**config.mk**
```make
export PLATFORM = asap7
export DESIGN_NAME = pattern_gen
export DESIGN_NICKNAME = d
export VERILOG_FILES = /design/src/rtl/pattern_gen.sv
export SDC_FILE = /design/constraint.sdc
export NUM_CORES = 1
export LEC_CHECK = 0
export ABC_AREA = 1
export BUFFER_PORTS_ARGS = -buffer_cell BUFx3_ASAP7_75t_R
export CAP_MARGIN = 20
export CORE_UTILIZATION = 30
export CORNER = WC
export DETAILED_ROUTE_END_ITERATION = 7
export GPL_TIMING_DRIVEN = 0
export HOLD_SLACK_MARGIN = 5.0
export MAX_ROUTING_LAYER = M5
export SLEW_MARGIN = 10
export SYNTH_ARGS = -nofsm -noshare
export SYNTH_HDL_FRONTEND = slang
export SYNTH_SLANG_ARGS = --single-unit
```
**constraint.sdc**
```tcl
# times in ps, capacitances in fF
create_clock -name clk -period 1230 [get_ports clk]
set_input_delay 369 -clock clk [delete_from_list [all_inputs] [get_ports clk]]
set_output_delay 369 -clock clk [all_outputs]
set_load 1 [all_outputs]
```
**src/rtl/pattern_gen.sv**
```systemverilog
// Round generator: writes distinct nonzero 10-bit values from a free-running LFSR into
// slots 0..level-1 after a full wipe, showing each value on led for a tick-paced interval.
module pattern_gen #(
  parameter int unsigned SHOW_TICKS = 4,
  parameter int unsigned GAP_TICKS  = 1,
  parameter logic [15:0] LFSR_SEED  = 16'hACE1
) (
  input  logic       clk,
  input  logic       clr,
  input  logic       start,
  input  logic [3:0] level,
  input  logic       tick,
  output logic [9:0] d,
  output logic [3:0] wn,
  output logic       we,
  output logic [9:0] led,
  output logic       busy,
  output logic       done
);

  localparam logic [2:0] S_IDLE = 3'd0;
  localparam logic [2:0] S_WIPE = 3'd1;
  localparam logic [2:0] S_GEN  = 3'd2;
  localparam logic [2:0] S_SHOW = 3'd3;
  localparam logic [2:0] S_GAP  = 3'd4;
  localparam logic [2:0] S_FIN  = 3'd5;

  localparam int CW = 8;
  localparam logic [CW-1:0] SHOW_LAST = CW'(SHOW_TICKS - 1);
  localparam logic [CW-1:0] GAP_LAST  = CW'(GAP_TICKS - 1);
  // x^16 + x^14 + x^13 + x^11 + 1, right-shifting Galois form
  localparam logic [15:0] LFSR_TAPS = 16'hB400;

  logic [2:0]    state_q, state_d;
  logic [15:0]   lfsr_q, lfsr_d;
  logic [3:0]    idx_q, idx_d;
  logic [3:0]    lvl_q, lvl_d;
  logic [3:0]    wipe_q, wipe_d;
  logic [CW-1:0] cnt_q, cnt_d;
  logic [9:0]    led_q, led_d;
  logic [9:0]    hist_q [10];
  logic          hist_clr, hist_wr;
  logic [9:0]    cand;
  logic          dup, cand_ok, gap_exit;

  assign lfsr_d = {1'b0, lfsr_q[15:1]} ^ (lfsr_q[0] ? LFSR_TAPS : 16'h0000);
  assign cand   = lfsr_q[9:0];

  always_comb begin
    dup = 1'b0;
    for (int i = 0; i < 10; i++) begin
      if ((4'(i) < idx_q) && (hist_q[i] == cand)) dup = 1'b1;
    end
  end

  assign cand_ok = (cand != 10'd0) && !dup;
  assign led     = led_q;
  assign busy    = (state_q != S_IDLE);
  assign done    = (state_q == S_FIN);

  always_comb begin
    state_d  = state_q;
    idx_d    = idx_q;
    lvl_d    = lvl_q;
    wipe_d   = wipe_q;
    cnt_d    = cnt_q;
    led_d    = led_q;
    hist_clr = 1'b0;
    hist_wr  = 1'b0;
    gap_exit = 1'b0;
    we       = 1'b0;
    wn       = 4'd0;
    d        = 10'd0;
    case (state_q)
      S_IDLE: begin
        led_d = 10'd0;
        if (start) begin
          lvl_d    = (level == 4'd0) ? 4'd1 : ((level > 4'd10) ? 4'd10 : level);
          idx_d    = 4'd0;
          wipe_d   = 4'd0;
          hist_clr = 1'b1;
          state_d  = S_WIPE;
        end
      end
      S_WIPE: begin
        we = 1'b1;
        wn = wipe_q;
        if (wipe_q == 4'd9) state_d = S_GEN;
        else                wipe_d  = wipe_q + 4'd1;
      end
      S_GEN: begin
        if (cand_ok) begin
          we      = 1'b1;
          wn      = idx_q;
          d       = cand;
          hist_wr = 1'b1;
          led_d   = cand;
          cnt_d   = '0;
          state_d = S_SHOW;
        end
      end
      S_SHOW: begin
        if (tick) begin
          if (cnt_q == SHOW_LAST) begin
            cnt_d   = '0;
            led_d   = 10'd0;
            state_d = S_GAP;
          end else begin
            cnt_d = cnt_q + CW'(1);
          end
        end
      end
      S_GAP: begin
        // a zero-tick gap still spends this one blank cycle making the decision
        gap_exit = (GAP_TICKS == 0) || (tick && (cnt_q == GAP_LAST));
        if (tick) cnt_d = cnt_q + CW'(1);
        if (gap_exit) begin
          cnt_d   = '0;
          idx_d   = idx_q + 4'd1;
          state_d = ((idx_q + 4'd1) == lvl_q) ? S_FIN : S_GEN;
        end
      end
      S_FIN: begin
        state_d = S_IDLE;
      end
      default: begin
        state_d = S_IDLE;
      end
    endcase
  end

  always_ff @(posedge clk or posedge clr) begin
    if (clr) begin
      state_q <= S_IDLE;
      lfsr_q  <= LFSR_SEED;
      idx_q   <= 4'd0;
      lvl_q   <= 4'd1;
      wipe_q  <= 4'd0;
      cnt_q   <= '0;
      led_q   <= 10'd0;
    end else begin
      state_q <= state_d;
      lfsr_q  <= lfsr_d;
      idx_q   <= idx_d;
      lvl_q   <= lvl_d;
      wipe_q  <= wipe_d;
      cnt_q   <= cnt_d;
      led_q   <= led_d;
    end
  end

  always_ff @(posedge clk or posedge clr) begin
    if (clr) begin
      for (int i = 0; i < 10; i++) hist_q[i] <= 10'd0;
    end else if (hist_clr) begin
      for (int i = 0; i < 10; i++) hist_q[i] <= 10'd0;
    end else if (hist_wr) begin
      hist_q[idx_q] <= cand;
    end
  end

endmodule

```
==> flow_summary.toml, run 1 <==
[outcome]
outcome = "finished clean"

[timing]
timing.fmax_ghz = 0.888
min_period_over_period_pct = 91.6
setup_tns_ps = 0
slew_headroom_pct = 13.3
layout_min_cycle_time_ps = 1126
skew_ps = 9.09
hold_viol = 0
hold_slack_ps = 61.8
grt_setup_unrepaired = "false"
setup_viol = 0
worstMarginPinSlew_ps = 277
slew_viol_final = 0

[global_route]
grt_first_pass_wirelength_mm = 4.70
grt_pass1_vias = 7856
grt_overflow = 0
grt_max_degree = 50
grt_usage_pct = 8.92

[synthesis]
synth_cell_types = 39
synth.area.top_cells = "DFFASRHQNx1, NAND3x1, OAI21x1"
syn_inst = 880
synth-seq-cells = 149
synth_ff_type = "DFFASRHQNx1"
yosysTopAreaCell = "DFFASRHQNx1"
seq_area_frac_synth_pct = 39.8
synth_area_um2 = 142
yosys_warnings = 1
synth_comb_area_leader = "simple AND/OR/NAND/NOR gates"
async_flop_share_pct = 100
synth.avg_cell_area_um2 = 0.161
synthAdderAreaFrac_pct = 0.0925
synth-simple-area-share_pct = 26.7
synth_top_area_share_pct = 39.8
synth_compound_area_share_pct = 14.4
synth_xor_area_share_pct = 11.8

[clock_tree]
post-cts-setup-buffers = 0
tritoncts = "built"
cts_buffer_depth = 2
cts_buffers = 17
cts.sinks = 149
htreeDepth = 4
cts_resized = 0
cts-root-buf = "BUFx8"
clkTransAtPathRegs_ps = 19
cts_hold_buffers = 0
insertion_delay_ps = 115

[drt]
vias_per_cell = 6.99
drc_errors = 0
wl_m3_mm = 1.64
drt-m2-wl_mm = 1.26
drtAntennaViolNets = 0
via_count = 8814
wl_mm = 3.13
routedWlPerCell_um = 2.48
drtIter0Drc = 155
firstDrtPassIters = 3
wl_m4_um = 200

[worst_setup_path]
rr_worst_depth = 13
rr_endpoint = "hist_q[5]"
timing.rr.start = "lfsr_q[8]"
cp-end-kind = "output pin"
crit_type = "flop to output pin"
worstPathArrival_ps = 757
reg2reg_slack_ps = 561
critical_path_peak_fanout = 10
setup.worst_path.start_class = "flop"
cp_data_required_time_ps = 861

[placement]
dp_hpwl_mm = 2.16
port_buffers = 34
place_congestion = 0.603

[floorplan]
io_pins = 35
dieArea_um2 = 564
rows = 80
die_h_um = 23.7
core-area_um2 = 469
start_util_pct = 30.2
die_width_um = 23.7

[power_and_ir_drop]
irDropWorstVdd_v = 0.00128
power_density_nw_per_um2 = 2050
leakage_nw = 2010
finalPower_mw = 0.337

[cells_and_area]
n_antenna_cell = 0
area_growth_pct = 16.0
drive_gt1_share_pct = 22.3
layout_common_cells = "DFFASRHQNx1, TIEHIx1, OAI21x1"
layout.nets = 1096

[worst_hold_path]
hold_path_depth = 1
hp-start = "lfsr_q[12]"
min_to = "lfsr_q[11]"
hold_class = "flop to flop"

[run]
cap_violations = 0
-- power breakdown --
part	switching [mW]	internal (mW)	total, mW
Sequential	0.00368	0.0718	0.0757
Clock	0.0521	0.0834	0.136
Combinational	0.0889	0.0350	0.125
Total	0.145	0.190	0.337
-- routing by layer --
metal / up-vias / global-route usage [%] / share of wire, %
M2: 5252 / 16.2 / 40
M5: 0 / 0.920 / 1.1
M4: 46 / 1.61 / 6.4
M1: 3124 / - / -
M3: 392 / 14.5 / 52
M6: 0 / - / 0
M7: - / - / 0
-- area by class of cell --
class / count / area (um2)
Buffer: 44 / 6.01
Clock buffer: 21 / 5.93
Clock inverter: 11 / 0.904
Fill cell: 2157 / 304
Inverter: 92 / 4.32
Multi-Input combinational cell: 594 / 75.0
Sequential cell: 149 / 56.5
Tap cell: 160 / 4.67
Tie cell: 149 / 6.52
Timing Repair Buffer: 41 / 4.58
-- stage by stage --
stage          util [%]  setup WS, ps  area, um2  instances
6_report           35.1           104        164       1261
5_1_grt            35.1          79.5        164       1261
4_1_cts            35.0           101        164       1259
3_5_place_dp       33.5           230        157       1227
3_3_place_gp       33.3           204        156       1222
2_1_floorplan         -           357        148       1028
-- worst max-delay path, stage by stage, from the launching register on --
cell and delay [ps]:
DFFASRHQNx1 133, BUFx6f 59, XNOR2x2 60, NAND2x1 22, NOR2x1 25, NAND3x1 36, AOI21x1 31, NOR2x1 47
NAND3x2 32, NOR2x2 34, BUFx2 73, NAND2x1 35, INVx1 20, BUFx3 27
-- synthesized netlist by cell type, types with 2 or more instances --
| cell | count |
|---|---|
| AND2x2 | 8 |
| AND3x1 | 27 |
| AND4x1 | 5 |
| AO21x1 | 12 |
| AO22x1 | 8 |
| AOI211x1 | 2 |
| AOI21x1 | 9 |
| AOI22x1 | 5 |
| BUFx12f | 8 |
| BUFx2 | 15 |
| BUFx3 | 3 |
| BUFx6f | 16 |
| DFFASRHQNx1 | 149 |
| INVx1 | 83 |
| INVx2 | 5 |
| INVx3 | 2 |
| INVx4 | 2 |
| NAND2x1 | 74 |
| NAND2x2 | 4 |
| NAND3x1 | 122 |
| NAND3x2 | 2 |
| NOR2x1 | 59 |
| NOR2x2 | 5 |
| NOR3x1 | 2 |
| OA21x2 | 4 |
| OAI21x1 | 134 |
| OR3x1 | 4 |
| XNOR2x1 | 9 |
| XNOR2x2 | 69 |
| XOR2x1 | 2 |
| XOR2x2 | 23 |
-- state kept, by name, summed over array words and instances, names as in the netlist --
signal	cells
cnt_q	8
hist_q	100
idx_q	4
led	10
lfsr_q	16
lvl_q	4
state_q	3
wipe_q	4
-- worst max path at each step --
stage               startpoint       end  slack [ps]  depth (start not counted)
floorplan            lfsr_q[9]      d[2]         357                         11
finish               lfsr_q[8]      d[1]         104                         13
CTS                  lfsr_q[8]      d[3]         101                         13
global route         lfsr_q[8]      d[1]          79                         13
global placement           clr  lvl_q[0]         204                          2
detailed placement   lfsr_q[8]      d[3]         230                         13
-- kinds of logic (layout without fill, tap and decap cells) --
group / after synthesis / after routing
simple gates: 315 / 315
compound gates: 175 / 175
flops: 149 / 149
buf+inv: 136 / 209
xor+xnor: 103 / 103
fa+ha+maj: 1 / 1
other cells: 1 / 149
Power figures use the tool's default switching activity.
==> run 2: changes to the inputs <==
==> constraint.sdc (replaced) <==
# times in ps, capacitances in fF
create_clock -name clk -period 1463 [get_ports clk]
set_input_delay 292.6 -clock clk [delete_from_list [all_inputs] [get_ports clk]]
set_output_delay 292.6 -clock clk [all_outputs]
set_load 1 [all_outputs]
==> flow_summary.toml, run 2 (same netlist as run 1, synthesis figures left out) <==
[outcome]
outcome = "finished clean"

[worst_hold_path]
hp-start = "lfsr_q[15]"
hold_class = "flop to flop"
hold_path_depth = 1
min_to = "lfsr_q[14]"

[floorplan]
io_pins = 35
die_h_um = 23.7
core-area_um2 = 469
rows = 80
die_width_um = 23.7
start_util_pct = 30.2
dieArea_um2 = 564

[clock_tree]
post-cts-setup-buffers = 0
cts-root-buf = "BUFx8"
htreeDepth = 4
cts_hold_buffers = 0
cts.sinks = 149
cts_buffer_depth = 2
cts_resized = 0
tritoncts = "built"
insertion_delay_ps = 116
cts_buffers = 17
clkTransAtPathRegs_ps = 19

[global_route]
grt_usage_pct = 8.81
grt_first_pass_wirelength_mm = 4.65
grt_pass1_vias = 7873
grt_overflow = 0
grt_max_degree = 34

[worst_setup_path]
reg2reg_slack_ps = 810
timing.rr.start = "lfsr_q[8]"
cp-end-kind = "output pin"
worstPathArrival_ps = 748
critical_path_peak_fanout = 10
setup.worst_path.start_class = "flop"
crit_type = "flop to output pin"
rr_endpoint = "hist_q[1]"
cp_data_required_time_ps = 1170
rr_worst_depth = 13

[timing]
hold_viol = 0
slew_viol_final = 0
slew_headroom_pct = 10.5
layout_min_cycle_time_ps = 1041
skew_ps = 10.0
min_period_over_period_pct = 71.2
setup_viol = 0
grt_setup_unrepaired = "false"
timing.fmax_ghz = 0.961
worstMarginPinSlew_ps = 286

[power_and_ir_drop]
irDropWorstVdd_v = 0.000962
power_density_nw_per_um2 = 1740
p_int_mw = 0.164
pwr-share-clk_pct = 41.1
leakage_nw = 2020
seq_power_share_pct = 22.2
swShare_pct = 42.2
power_frac_comb_pct = 36.7
net-switching-power_mw = 0.121

[cells_and_area]
largest_reg_flops = 100
drive_gt1_share_pct = 22.3
area_growth_pct = 16.3
n_antenna_cell = 0
layout.nets = 1096
fin_area_um2 = 165
num-fill-cells = 2091
regMostFlops = "hist_q"
final_util_pct = 35.2
layout_common_cells = "DFFASRHQNx1, TIEHIx1, OAI21x1"

[drt]
drtAntennaViolNets = 0
drc_errors = 0
firstDrtPassIters = 4
via_count = 8810
routedWlPerCell_um = 2.44
drtIter0Drc = 158
wl_mm = 3.08
vias_per_cell = 6.99

[run]
cap_violations = 0

[placement]
place_congestion = 0.624
port_buffers = 34
dp_hpwl_mm = 2.14
placed_cell_area_um2 = 157
run 2: metal layers:
metal	track usage (%)	up-vias	wire [um]
M7	-	-	0
M6	-	0	0
M5	0.920	0	35
M4	1.41	40	197
M3	14.0	376	1580
M2	16.5	5266	1270
M1	-	3128	-
run 2: layout make-up:
type | instances | area (um2) | share of cell area [%]
plain buffers | 44 | 6.01 | 3.64
flip-flops and latches | 149 | 56.5 | 34.3
well taps | 160 | 4.67 | 2.83
tie cells | 149 | 6.52 | 3.95
inverters | 92 | 4.29 | 2.60
repair buffers | 41 | 4.78 | 2.90
clock inverters | 9 | 0.787 | 0.477
multi-input cells | 594 | 75.0 | 45.5
clock buffers | 23 | 6.34 | 3.85
run 2: worst max-delay path by stage:
stage | start | to | slack, ps | cells past startpoint
finish | lfsr_q[8] | d[6] | 422 | 13
global route | lfsr_q[8] | d[3] | 387 | 13
CTS | lfsr_q[8] | d[6] | 407 | 13
detailed placement | lfsr_q[8] | d[1] | 538 | 13
global placement | clr | lvl_q[0] | -103 | 2
floorplan | clr | lfsr_q[0] | 243 | 1
run 2: power by group through the flow:
stage,combinational (mW),sequential (mW),clock (mW)
2_1_floorplan,0.0880,0.0646,0
3_3_place_gp,0.104,0.0650,0
3_5_place_dp,0.105,0.0650,0
4_1_cts,0.105,0.0638,0.120
5_1_grt,0.110,0.0640,0.123
6_report,0.105,0.0638,0.118
run 2: critical path, cell delays in order (launching register included):
cell and delay [ps]:
DFFASRHQNx1 130, BUFx6f 60, XNOR2x2 60, NAND2x1 21, NOR2x1 21, NAND3x1 35
AOI21x1 32, NOR2x1 47, NAND3x2 32, NOR2x2 34, BUFx2 71, NAND2x1 36
INVx1 21, BUFx3 28
run 2: stage by stage:
step / instances / worst slack, ps / hold slack (ps) / setup TNS (ps) / total power [mW]
2_1_floorplan: 1028 / 243 / 67.2 / 0 / 0.153
3_3_place_gp: 1222 / -103 / 68.3 / -845 / 0.169
3_5_place_dp: 1227 / 538 / 69.1 / 0 / 0.170
4_1_cts: 1259 / 407 / 61.6 / 0 / 0.289
5_1_grt: 1261 / 387 / 68.0 / 0 / 0.298
6_report: 1261 / 422 / 61.6 / 0 / 0.287
==> run 3: changes to the inputs <==
==> constraint.sdc (replaced) <==
# times in ps, capacitances in fF
create_clock -name clk -period 935 [get_ports clk]
set_input_delay 187 -clock clk [delete_from_list [all_inputs] [get_ports clk]]
set_output_delay 187 -clock clk [all_outputs]
set_load 1 [all_outputs]
==> flow_summary.toml, run 3 (same netlist as run 1, synthesis figures left out) <==
[timing]
skew_ps = 8.93
worstMarginPinSlew_ps = 283
hold_viol = 0
slew_viol_final = 0
layout_min_cycle_time_ps = 902
slew_headroom_pct = 11.6
min_period_over_period_pct = 96.5
hold_slack_ps = 61.7
timing.fmax_ghz = 1.11
setup_tns_ps = 0
grt_setup_unrepaired = "false"
setup_viol = 0

[worst_setup_path]
crit_type = "flop to output pin"
rr_worst_depth = 13
crit_path_start = "lfsr_q[2]"
cp_data_required_time_ps = 748
rr_endpoint = "hist_q[5]"
setup.worst_path.start_class = "flop"
cp-end-kind = "output pin"
timing.rr.start = "lfsr_q[2]"
reg2reg_slack_ps = 288
worstPathArrival_ps = 715
crit_end = "wn[1]"
critical_path_peak_fanout = 10

[clock_tree]
cts-root-buf = "BUFx8"
clkTransAtPathRegs_ps = 20
insertion_delay_ps = 115
tritoncts = "built"
cts_buffers = 17
htreeDepth = 4
cts_buffer_depth = 2
cts.sinks = 149
cts_hold_buffers = 0

[floorplan]
die_width_um = 23.7
die_h_um = 23.7
rows = 80
start_util_pct = 30.2
core-area_um2 = 469
dieArea_um2 = 564
io_pins = 35

[drt]
wl_mm = 3.14
via_count = 8834
vias_per_cell = 6.97
firstDrtPassIters = 3
drc_errors = 0
drtAntennaViolNets = 0
drtIter0Drc = 161
routedWlPerCell_um = 2.48

[global_route]
grt_usage_pct = 8.95
grt_pass1_vias = 7858
grt_overflow = 0
grt_max_degree = 50
grt_first_pass_wirelength_mm = 4.71

[power_and_ir_drop]
power_density_nw_per_um2 = 2680
leakage_nw = 2030
irDropWorstVdd_v = 0.00168

[cells_and_area]
area_growth_pct = 16.3
drive_gt1_share_pct = 22.7
layout_common_cells = "DFFASRHQNx1, TIEHIx1, OAI21x1"
largest_reg_flops = 100
stdcell_count = 1267
regMostFlops = "hist_q"
n_antenna_cell = 0
layout.nets = 1102

[placement]
place_inst = 1227
place_congestion = 0.603
dp_hpwl_mm = 2.16
port_buffers = 34

[outcome]
outcome = "finished clean"

[worst_hold_path]
hold_class = "flop to flop"
hp-start = "lfsr_q[12]"

[run]
cap_violations = 0
## run 3: area by class of cell
class                           instances  area [um2]
Clock buffer                           21        5.93
Buffer                                 44        6.02
Tap cell                              160        4.67
Inverter                               92        4.32
Clock inverter                         11       0.904
Fill cell                            2168         304
Sequential cell                       149        56.5
Tie cell                              149        6.52
Multi-Input combinational cell        594        75.0
Timing Repair Buffer                   47        5.12
## run 3: repair_timing
item / 4_1_cts / 5_1_grt
endpoints found under the hold margin: 0 / 0
endpoints found under the setup margin: 10 / 10
resized for setup: 0 / 1
setup buffers: 3 / 3
## run 3: how the worst min path moves through the flow
stage | endpoint | slack (ps) | cells past startpoint
final | lfsr_q[11] | 62 | 1
after global routing | lfsr_q[11] | 64 | 1
after CTS | lfsr_q[11] | 61 | 1
after detailed placement | lfsr_q[11] | 69 | 1
after global placement | lfsr_q[11] | 69 | 1
after floorplan | lfsr_q[11] | 67 | 1
## run 3: per-layer routing
| metal | wire length [um] | up-vias | track usage [%] |
|---|---|---|---|
| M7 | 0 | - | - |
| M6 | 0 | 0 | - |
| M5 | 39 | 0 | 0.920 |
| M4 | 195 | 46 | 1.53 |
| M3 | 1640 | 387 | 14.5 |
| M2 | 1270 | 5265 | 16.3 |
| M1 | - | 3136 | - |
## run 3: worst max-delay path, stage by stage, from the launching register on
cell and delay [ps]:
DFFASRHQNx1 121, BUFx6f 57, XNOR2x2 51, NAND2x1 15, NOR2x1 20, NAND3x1 31
NAND3x1 35, NOR2x1 40, NAND3x2 44, NOR2x2 34, BUFx3 54, AO22x1 53
BUFx3 30
## run 3: power breakdown
part           switching [mW]  total (mW)  internal [mW]  leakage [nW]
logic                   0.117       0.164         0.0460          1620
clock network          0.0684       0.178          0.110           142
registers             0.00484      0.0995         0.0944           272
total                   0.190       0.442          0.250          2030
## run 3: stage by stage
| stage | setup slack [ps] | util [%] | power, mW | instance area, um2 |
|---|---|---|---|---|
| floorplan | 244 | - | 0.238 | 148 |
| global placement | 90.6 | 33.3 | 0.263 | 156 |
| detailed placement | 117 | 33.5 | 0.265 | 157 |
| CTS | 2.90 | 35.1 | 0.444 | 164 |
| global route | 7.81 | 35.2 | 0.458 | 165 |
| finish | 32.6 | 35.2 | 0.442 | 165 |
